===== src/rtl/adaptive_threshold_pkg.sv =====
// Shared definitions for the adaptive threshold stage: output pixel levels,
// controller state encoding and the pixel-index width helper.
package adaptive_threshold_pkg;

  localparam logic [7:0] PIXEL_WHITE = 8'hFF;
  localparam logic [7:0] PIXEL_BLACK = 8'h00;

  typedef enum logic [1:0] {
    IDLE  = 2'd0,
    RUN   = 2'd1,
    DRAIN = 2'd2,
    DONE  = 2'd3
  } state_t;

  // Width of a linear pixel index (row bits on top of column bits).
  function automatic int idx_bits(input int width_bits, input int height_bits);
    return width_bits + height_bits;
  endfunction

endpackage


===== src/rtl/threshold_cmp.sv =====
// Combinational threshold decision: white when pixel + C exceeds the local
// mean. The sum is formed in 9 bits so large offsets never wrap around.
module threshold_cmp
  import adaptive_threshold_pkg::*;
(
  input  logic [7:0] pixel,
  input  logic [7:0] mean,
  input  logic [7:0] offset,
  output logic [7:0] result
);

  logic [8:0] biased_sum;

  assign biased_sum = {1'b0, pixel} + {1'b0, offset};
  // A tie (pixel + C == mean) is black.
  assign result = (biased_sum > {1'b0, mean}) ? PIXEL_WHITE : PIXEL_BLACK;

endmodule


===== src/rtl/adaptive_threshold.sv =====
// Adaptive threshold stage: walks every pixel once in raster order, reads the
// original and mean images at the same address and writes a 255/0 image plus
// a count of white pixels. One pixel per clock through a two-stage pipeline:
// address register -> memory data (stage 1) -> result register (stage 2).
module adaptive_threshold
  import adaptive_threshold_pkg::*;
#(
  parameter int WIDTH_BITS  = 7,
  parameter int HEIGHT_BITS = 7
) (
  input  logic                              clock,
  input  logic                              reset,
  input  logic                              iStart,
  input  logic [7:0]                        iOffset,
  output logic [WIDTH_BITS-1:0]             oReadCol,
  output logic [HEIGHT_BITS-1:0]            oReadRow,
  input  logic [7:0]                        iImageData,
  input  logic [7:0]                        iMeanData,
  output logic [WIDTH_BITS-1:0]             oResultCol,
  output logic [HEIGHT_BITS-1:0]            oResultRow,
  output logic [7:0]                        oResultData,
  output logic                              oResultWren,
  output logic                              oBusy,
  output logic                              finished,
  output logic [WIDTH_BITS+HEIGHT_BITS:0]   oWhiteCount
);

  localparam int IDX_BITS = idx_bits(WIDTH_BITS, HEIGHT_BITS);
  localparam int CNT_BITS = IDX_BITS + 1;
  // The image is a power-of-two size, so the last index is all ones.
  localparam logic [IDX_BITS-1:0] LAST_IDX = '1;

  state_t state_reg, state_next;

  logic                accept;
  logic                issue;
  logic                finish;

  logic [7:0]          offset_reg;
  logic [IDX_BITS-1:0] pos_reg;
  logic                s1_valid_reg;
  logic [IDX_BITS-1:0] s1_pos_reg;
  logic                wren_reg;
  logic [IDX_BITS-1:0] res_pos_reg;
  logic [7:0]          res_data_reg;
  logic [CNT_BITS-1:0] count_reg;
  logic                busy_reg;
  logic                finished_reg;
  logic [7:0]          cmp_result;

  threshold_cmp u_cmp (
    .pixel  (iImageData),
    .mean   (iMeanData),
    .offset (offset_reg),
    .result (cmp_result)
  );

  // Controller state register.
  always_ff @(posedge clock or posedge reset) begin
    if (reset) state_reg <= IDLE;
    else       state_reg <= state_next;
  end

  // Next-state logic; iStart only matters when no pass is in flight.
  always_comb begin
    state_next = state_reg;
    case (state_reg)
      IDLE, DONE: if (iStart) state_next = RUN;
      RUN:        if (pos_reg == LAST_IDX) state_next = DRAIN;
      // Stage 2 empties on the same edge that stage 1 is seen empty.
      DRAIN:      if (!s1_valid_reg) state_next = DONE;
      default:    state_next = IDLE;
    endcase
  end

  // Control strobes decoded from the current state.
  always_comb begin
    accept = 1'b0;
    issue  = 1'b0;
    finish = 1'b0;
    case (state_reg)
      IDLE, DONE: accept = iStart;
      RUN:        issue  = 1'b1;
      DRAIN:      finish = !s1_valid_reg;
      default:    ;
    endcase
  end

  // Read address generator and stage-1 valid/address tracking.
  always_ff @(posedge clock or posedge reset) begin
    if (reset) begin
      offset_reg   <= 8'd0;
      pos_reg      <= '0;
      s1_valid_reg <= 1'b0;
      s1_pos_reg   <= '0;
    end else begin
      s1_valid_reg <= issue;
      if (accept) begin
        offset_reg <= iOffset;
        pos_reg    <= '0;
      end
      if (issue) begin
        s1_pos_reg <= pos_reg;
        // Hold on the last address; the state machine leaves RUN here.
        if (pos_reg != LAST_IDX) pos_reg <= pos_reg + IDX_BITS'(1);
      end
    end
  end

  // Stage 2: register the decision and write strobe; accumulate whites.
  always_ff @(posedge clock or posedge reset) begin
    if (reset) begin
      wren_reg     <= 1'b0;
      res_pos_reg  <= '0;
      res_data_reg <= 8'd0;
      count_reg    <= '0;
    end else begin
      wren_reg <= s1_valid_reg;
      if (accept) count_reg <= '0;
      if (s1_valid_reg) begin
        res_pos_reg  <= s1_pos_reg;
        res_data_reg <= cmp_result;
        if (cmp_result == PIXEL_WHITE) count_reg <= count_reg + CNT_BITS'(1);
      end
    end
  end

  // Busy / finished status flags.
  always_ff @(posedge clock or posedge reset) begin
    if (reset) begin
      busy_reg     <= 1'b0;
      finished_reg <= 1'b0;
    end else if (accept) begin
      busy_reg     <= 1'b1;
      finished_reg <= 1'b0;
    end else if (finish) begin
      busy_reg     <= 1'b0;
      finished_reg <= 1'b1;
    end
  end

  assign oReadCol    = pos_reg[WIDTH_BITS-1:0];
  assign oReadRow    = pos_reg[IDX_BITS-1:WIDTH_BITS];
  assign oResultCol  = res_pos_reg[WIDTH_BITS-1:0];
  assign oResultRow  = res_pos_reg[IDX_BITS-1:WIDTH_BITS];
  assign oResultData = res_data_reg;
  assign oResultWren = wren_reg;
  assign oBusy       = busy_reg;
  assign finished    = finished_reg;
  assign oWhiteCount = count_reg;

endmodule


===== config.mk =====
export PLATFORM = asap7
export DESIGN_NAME = adaptive_threshold
export DESIGN_NICKNAME = d
export VERILOG_FILES = /design/src/rtl/adaptive_threshold_pkg.sv /design/src/rtl/threshold_cmp.sv /design/src/rtl/adaptive_threshold.sv
export SDC_FILE = /design/constraint.sdc
export NUM_CORES = 1
export LEC_CHECK = 0
export ABC_CLOCK_PERIOD_IN_PS = 520
export BUFFER_PORTS_ARGS = -buffer_cell BUFx4_ASAP7_75t_R
export CAP_MARGIN = 10
export CORE_MARGIN = 2.5
export CORE_UTILIZATION = 52
export CORNER = TC
export DETAILED_ROUTE_END_ITERATION = 12
export GPL_TIMING_DRIVEN = 1
export PLACE_DENSITY = 0.79
export RECOVER_POWER = 100
export SETUP_SLACK_MARGIN = 15.0
export SLEW_MARGIN = 20
export SYNTH_ARGS = -nofsm -noshare
export SYNTH_HDL_FRONTEND = slang
export SYNTH_SLANG_ARGS = --single-unit

===== constraint.sdc =====
# times in ps, capacitances in fF
create_clock -name clock -period 520 [get_ports clock]
set_input_delay 52 -clock clock [delete_from_list [all_inputs] [get_ports clock]]
set_output_delay 52 -clock clock [all_outputs]
set_load 1 [all_outputs]

# Yosys cells after proc, flatten, opt, wreduce, memory -nomap -nowiden
# Index checks and enable logic that the tools add are counted.
# op_classes
n_lt_le_gt_ge	1
n_mux	18
n_eq_ne	9
addsub	3
reduce_logical	5
# ops
operator	n
15-bit two-way mux	3
14-bit two-way mux	3
15-bit by 1-bit adder with 15-bit output (second input constant)	1
14-bit by 1-bit adder with 14-bit output (second input constant)	1
14-bit equality test (second input constant)	1
14-bit != test (second input constant)	1
8-bit by 8-bit adder with 9-bit output	1
9-bit by 8-bit > comparator with 1-bit output	1
8-bit equality test (second input constant)	1
8-bit two-way mux	1
1-bit two-way mux	7
2-bit two-way mux	3
2-bit != test (second input constant)	3
2-bit case mux with 3 select lines	1
2-bit equality test (second input constant)	2
3-bit AND reduction	1
2-bit by 1-bit equality test with 1-bit output (second input constant)	1
2-bit zero test	1
2-bit nonzero test	1
2-bit OR reduction	1
1-bit zero test	1
# word_totals
inputBits	27
wordCells	47
out_inout_bits	54
reg_bits	79

# Depth between registers and ports, before layout
# Gate-level depths: netlist (run 1).
# depth
depth_word	6
mapped_depth	17

# Cells and area by module
# From an unflattened synthesis (run 1), not the netlist that was laid out.
# unflattened
hier_cells	509
area_unflattened_um2	69.736
# modules_own_cells
module	area_per_inst_um2	instances	cells_per_inst
adaptive_threshold	58.918	1	415
threshold_cmp	10.818	1	94

# Worst setup path before layout (run 1)
# No wires, ideal clock.
# synth_timing
path_kind	register to register
startpoint	register offset_reg[1]
endpoint	register count_reg[14], in the netlist oWhiteCount[14]
arrival_time_ps	544.3
required_ps	499.5
synth_period_minus_slack_ps	564.8
stages_incl_launch_ff	17
n_path_buf	1
path_slack_ps	-44.8
path_cell_list	DFFASRHQNx1 -> INVx2 -> AO222x2 -> AND5x1 -> OR3x1 -> MAJx2 -> MAJx2 -> FAx1 -> AND2x2 -> OR4x1 -> OR4x1 -> OA21x2 -> AND4x1 -> AO221x2 -> BUFx6f -> AOI211x1 -> AO221x2
# synth_via
elab_chain_len	6
# synth_rtl
item	line	rtl
start, declared	adaptive_threshold.sv:39	logic [7:0] offset_reg;
start signal, assigned	adaptive_threshold.sv:99	offset_reg <= iOffset;
8-bit by 8-bit adder with 9-bit output	threshold_cmp.sv:14	assign biased_sum = {1'b0, pixel} + {1'b0, offset};
9-bit by 8-bit > comparator with 1-bit output	threshold_cmp.sv:16	assign result = (biased_sum > {1'b0, mean}) ? PIXEL_WHITE : PIXEL_BLACK;
8-bit two-way mux	threshold_cmp.sv:16	
8-bit equality test	adaptive_threshold.sv:123	if (cmp_result == PIXEL_WHITE) count_reg <= count_reg + CNT_BITS'(1);
15-bit two-way mux	adaptive_threshold.sv:123	
15-bit two-way mux	adaptive_threshold.sv:120	if (s1_valid_reg) begin
end signal, assigned	adaptive_threshold.sv:123	
end, declared	adaptive_threshold.sv:46	logic [CNT_BITS-1:0] count_reg;
# No other way between the ends.
# A chain may end at the register's enable or synchronous reset.

# Worst setup path in the final report (run 1)
# layout_timing
startpoint	register offset_reg[2]
endpoint	register count_reg[14], in the netlist oWhiteCount[14]
# Same word-level chain as after synthesis.

==> results of run 1 <==
## layout make-up
type                            count  share of cell area
Tap cell                           80              0.0290
Sequential cell                    72               0.340
Timing Repair Buffer              114               0.139
Inverter                           85              0.0473
Clock inverter                      5             0.00834
Tie cell                           72              0.0392
Multi-Input combinational cell    282               0.383
Clock buffer                       11              0.0149
## cell families after synthesis
| logic type | share of synthesized area |
|---|---|
| and+or+nand+nor | 0.211 |
| adders and majority gates | 0.0168 |
| xor gates and xnor gates | 0.0460 |
| DFF | 0.430 |
| buffers and inverters | 0.0910 |
| other | 0.000690 |
| AOI/OAI and AO/OA | 0.205 |
## per-layer routing
| metal | up-vias | routed length, um | track usage |
|---|---|---|---|
| M1 | 1815 | - | - |
| M2 | 2612 | 475 | 0.130 |
| M3 | 260 | 654 | 0.124 |
| M4 | 54 | 136 | 0.0276 |
| M5 | 0 | 55 | 0.0217 |
| M6 | 0 | 0 | 0 |
| M7 | - | 0 | 0 |
## placed cells by master (no fill, tap or decap), types with 4 or more instances in the layout
cell type	n
OR2x2	12
AOI211x1	4
INVx1	81
MAJx2	5
AND3x1	13
OA211x2	5
NAND2x1	40
AO21x1	14
OR4x1	12
NOR2x1	10
TIEHIx1	72
AO21x2	10
AND4x1	5
XNOR2x2	7
BUFx4	89
AND2x2	10
OAI21x1	4
OR3x1	30
AO221x1	4
OA21x2	44
BUFx2	4
XOR2x2	9
AOI21x1	11
BUFx3	30
DFFASRHQNx1	72
## critical path: stages (launching register included)
cell and delay, ps:
DFFASRHQNx1 73, INVx4 12, AO222x2 49, AND5x2 27, OR3x1 28, MAJx2 26, MAJx2 28, FAx1 49
AND2x2 36, OR3x1 30, OR4x1 35, AO211x2 24, AND4x1 17, AO221x2 43, BUFx6f 27, AOI211x1 15
AO221x2 25
## worst max path at each step
stage                              start                        end  depth (start not counted)
2_1_floorplan  offset_reg[1]$_DFFE_PP0P_  oWhiteCount[14]$_DFF_PP0_                         16
3_3_place_gp               iImageData[2]  oWhiteCount[14]$_DFF_PP0_                         16
3_5_place_dp               iImageData[2]  oWhiteCount[14]$_DFF_PP0_                         16
4_1_cts        offset_reg[2]$_DFFE_PP0P_  oWhiteCount[14]$_DFF_PP0_                         16
5_1_grt        offset_reg[2]$_DFFE_PP0P_  oWhiteCount[14]$_DFF_PP0_                         16
6_report       offset_reg[2]$_DFFE_PP0P_  oWhiteCount[14]$_DFF_PP0_                         16
## through the flow
step	cell area, sq um	cells	worst slack [ps]	hold WS (ps)
6_report	80.4	721	-46.0	15.0
5_1_grt	80.4	721	-60.9	11.5
4_1_cts	80.4	720	-44.7	13.7
3_5_place_dp	78.1	701	-54.3	61.0
3_3_place_gp	78.1	701	-46.6	59.3
2_1_floorplan	66.9	533	-44.0	57.1
## power by group through the flow
stage	logic [mW]	clock network [mW]	registers, mW
3_3_place_gp	0.141	0	0.153
6_report	0.143	0.109	0.150
2_1_floorplan	0.100	0	0.151
3_5_place_dp	0.143	0	0.153
4_1_cts	0.145	0.111	0.149
5_1_grt	0.151	0.117	0.151
## what timing repair did
action                     4_1_cts  5_1_grt
resized for setup                2        0
setup endpoints to repair       16       16
hold buffers                     0        0
setup buffers                    3        1
gates cloned                     0        0
pin swaps                       13        6
==> metrics.cfg, run 1 <==
[status]
status = complete, but fails checks
violations = slew limit, setup timing

[pwr]
p_leak_nw = 69.8
p_switching_mw = 0.141
p_clk_frac = 0.272
power_density_nw_per_um2 = 5000
swShare = 0.351
combPwrFrac = 0.356
ir_drop_uv = 3440
power.total_mw = 0.402
seqPwrFrac = 0.372
internal-power_mw = 0.261

[global_routing]
grt_max_degree = 45
grt_use_total = 0.0623
grt.overflow.total = 0
grt_pass1_wl_um = 2150
grt_pass1_vias = 4384

[worst_hold_path]
hold_path_depth = 2
hp-class = input pin to flop
min_to = offset_reg[0]$_DFFE_PP0P_
min_from = iOffset[0]

[logic_synthesis]
ys_ff_latch = 72
synthCells = 462
yosysMostFrequentCell = INVx1
synth_top_area_cell = DFFASRHQNx1
netlist_top_cells_count = 81 x INVx1, 72 x DFFASRHQNx1, 44 x OA21x2
yosys_warnings = 1
synth_area_leaders = DFFASRHQNx1 43%, OA21x2 7.1%, NAND2x1 5.7%, INVx1 5.6%, OR3x1 4.1%
synth-seq-area-share = 0.430
async_reset_ff_frac = 1.00
synthFlopType = DFFASRHQNx1
syn_area_sq_um = 63.4
yosysUniqueCellTypes = 45
synthDominantCellAreaShare = 0.430
syn_area_per_cell_sq_um = 0.137

[floorplan]
row_count = 40
die_area_sq_um = 257
die_y_um = 16.0
die_w_um = 16.0
initial_core_util = 0.536
core-area_sq_um = 118
io_pins = 81

[clock_tree]
cts_buffer_depth = 2
clock_latency_ps = 64
cts_inserted_buffers = 9
cts_tree = done
path_clk_slew_ps = 25
root_buffer = BUFx4
htree_levels = 3
clkSinkCount = 72

[sta]
maxSlewHeadroom = -0.149
rsz0062_at_grt = yes
hold_viol_final = 0
fin_tns_setup_ps = -520
fmax_mhz = 1770
finalCritPeriodShare = 1.09
fin_worst_skew_ps = 4.00
tightest_slew_ps = 368
layout_setup_ws_ps = -46.0
period_minus_slack_ps = 566
finalSetupViolCount = 16
final_max_slew_viol_count = 45

[route]
first_iter_violations = 135
drt_wl_total_um = 1320
antenna_left = 0
routed-via-count = 4741
wl_per_cell_um = 1.83
detail_route.first_pass.iterations = 4
via_per_inst = 6.58
drcViolationCount = 0

[setup_path]
r2r_start = offset_reg[2]$_DFFE_PP0P_
arrival_ps = 613
worstSetupPathType = flop to flop
crit_required_ps = 567
end_kind = flop
r2r-end = oWhiteCount[14]$_DFF_PP0_
cp-start-kind = flop
reg2reg_depth = 16
crit_fanout = 8
reg2reg_slack_ps = -46

[finish]
drive_above_1_share = 0.392
regArea_sq_um = 27.3
finalNetCount = 665
fin_util = 0.679
area_delta_synth_final_pct = 26.7
multi_input_area_sq_um = 30.8
fill_cells = 619
antennaDiodeCount = 0
largest_reg_flops = 15

[placed_design]
dp_hpwl_um = 1050
port_buffers = 80
place.gp.congestion = 0.523

[flow_run]
maxCapViolCount = 0

(Power assumes the default switching activity.)
==> inputs of run 2 (changes only) <==
- BUFFER_PORTS_ARGS: -buffer_cell BUFx4_ASAP7_75t_R -> not set
- CORE_UTILIZATION: 52 -> 57
- DONT_BUFFER_PORTS: not set -> 1
- PLACE_DENSITY: 0.79 -> 0.78
- REMOVE_ABC_BUFFERS: not set -> 1
==> metrics.cfg, run 2 (synthesis results as in run 1) <==
[sta]
period_minus_slack_ps = 577
fin_worst_skew_ps = 6.68
fmax_mhz = 1730
tightest_slew_ps = 402
finalCritPeriodShare = 1.11
fin_tns_setup_ps = -822
rsz0062_at_grt = yes
hold_viol_final = 0
finalSetupViolCount = 16
layout_setup_ws_ps = -57.5
maxSlewHeadroom = -0.255
final_max_slew_viol_count = 49

[route]
detail_route.first_pass.iterations = 4
via_per_inst = 6.89
drcViolationCount = 0
wl_m3_um = 607
wl_per_cell_um = 2.00
wl_m2_um = 473
route.m4.wl_um = 150
first_iter_violations = 89
routed-via-count = 4458
drt_wl_total_um = 1290
antenna_left = 0

[pwr]
p_leak_nw = 55.3
power.total_mw = 0.364
ir_drop_uv = 2650
power_density_nw_per_um2 = 5030

[global_routing]
grt_pass1_vias = 4114
grt.overflow.total = 0
grt_use_total = 0.0637
grt_pass1_wl_um = 2040
grt_max_degree = 49

[clock_tree]
cts_buffer_depth = 2
clock_latency_ps = 66
root_buffer = BUFx2
cts_tree = done
clkSinkCount = 72
path_clk_slew_ps = 38
cts_inserted_buffers = 9
htree_levels = 3

[setup_path]
reg2reg_depth = 16
cp-start-kind = flop
end_kind = flop
arrival_ps = 626
crit_fanout = 6
r2r_start = offset_reg[2]$_DFFE_PP0P_
crit_required_ps = 569
worstSetupPathType = flop to flop
r2r-end = oWhiteCount[7]$_DFF_PP0_
reg2reg_slack_ps = -57

[finish]
regArea_sq_um = 27.3
drive_above_1_share = 0.317
area_delta_synth_final_pct = 14.1
layout_common_cells = 81 x INVx1, 72 x DFFASRHQNx1, 72 x TIEHIx1
fin_util = 0.673
finalNetCount = 595
antennaDiodeCount = 0
final_common_cell = INVx1
multi_input_area_sq_um = 30.9
fill_cells = 608
largest_reg_flops = 15

[floorplan]
core-area_sq_um = 107
initial_core_util = 0.590
die_y_um = 15.5
die_area_sq_um = 242
die_w_um = 15.5
io_pins = 81
row_count = 38

[status]
status = complete, but fails checks
violations = slew limit, setup timing

[worst_hold_path]
hold_path_depth = 3
min_from = iStart
hp-class = input pin to flop
min_to = finished$_DFFE_PP0P_

[placed_design]
place.gp.congestion = 0.531
dp_hpwl_um = 985
port_buffers = 0

[flow_run]
maxCapViolCount = 0

-- run 2: changes by cell type in the layout (fill, tap and decap cells not counted), sizes merged --
cell and change:
AND2 +1, INV -1, CKINVDC -1, BUF -69
-- run 2: power breakdown --
part	total, mW	switching [mW]	leakage (nW)	internal, mW
logic	0.115	0.0597	41.5	0.0556
registers	0.149	0.0132	12.1	0.136
clock network	0.0999	0.0598	1.70	0.0401
total	0.364	0.133	55.3	0.231
-- run 2: timing repair --
item	4_1_cts	5_1_grt
hold buffers	14	3
setup endpoints to repair	16	16
endpoints found under the hold margin	11	3
pin swaps	14	8
gates resized for setup	5	0
setup buffers	2	1
cloned	1	0
-- run 2: area by class of cell --
| class | count | area share |
|---|---|---|
| flip-flops and latches | 72 | 0.377 |
| well taps | 76 | 0.0306 |
| tie cells | 72 | 0.0435 |
| clock inverters | 3 | 0.00383 |
| inverters | 85 | 0.0526 |
| multi-input cells | 283 | 0.426 |
| clock buffers | 13 | 0.0167 |
| repair buffers | 43 | 0.0493 |
-- run 2: how the worst max path moves through the flow --
stage	start	end	slack [ps]	cells after the start
after floorplan	offset_reg[2]$_DFFE_PP0P_	oWhiteCount[14]$_DFF_PP0_	-77	15
after global placement	offset_reg[2]$_DFFE_PP0P_	oWhiteCount[14]$_DFF_PP0_	-34	15
after detailed placement	offset_reg[2]$_DFFE_PP0P_	oWhiteCount[2]$_DFF_PP0_	-43	16
after CTS	offset_reg[2]$_DFFE_PP0P_	oWhiteCount[7]$_DFF_PP0_	-51	16
after global routing	offset_reg[2]$_DFFE_PP0P_	oWhiteCount[7]$_DFF_PP0_	-68	16
final	offset_reg[2]$_DFFE_PP0P_	oWhiteCount[7]$_DFF_PP0_	-57	16
-- run 2: metrics by stage --
stage	hold WS [ps]	setup slack, ps	instances	area, sq um
2_1_floorplan	57.1	-77.2	511	64.6
3_3_place_gp	61.8	-34.4	610	68.9
3_5_place_dp	60.7	-43.1	610	68.9
4_1_cts	0.0409	-51.2	643	72.1
5_1_grt	2.08	-68.1	647	72.4
6_report	8.46	-57.5	647	72.4
-- run 2: metal layers --
| metal | share of wire | global-route usage | up-vias |
|---|---|---|---|
| M1 | - | - | 1674 |
| M2 | 0.37 | 0.142 | 2437 |
| M3 | 0.47 | 0.121 | 294 |
| M4 | 0.12 | 0.0252 | 53 |
| M5 | 0.047 | 0.0240 | 0 |
| M6 | 0 | 0 | 0 |
| M7 | 0 | 0 | - |
-- run 2: worst max-delay path, cell delays in order, from the launching register on --
cell and delay (ps):
DFFASRHQNx1 76, INVx4 12, AO222x2 49, AND5x2 27, OR3x1 31, MAJx2 29, MAJx2 29, FAx1 54
AND2x2 37, OR3x1 31, OR4x1 34, AO211x2 25, AND4x1 17, AO221x2 46, BUFx6f 27, AOI21x1 14
AO21x2 18
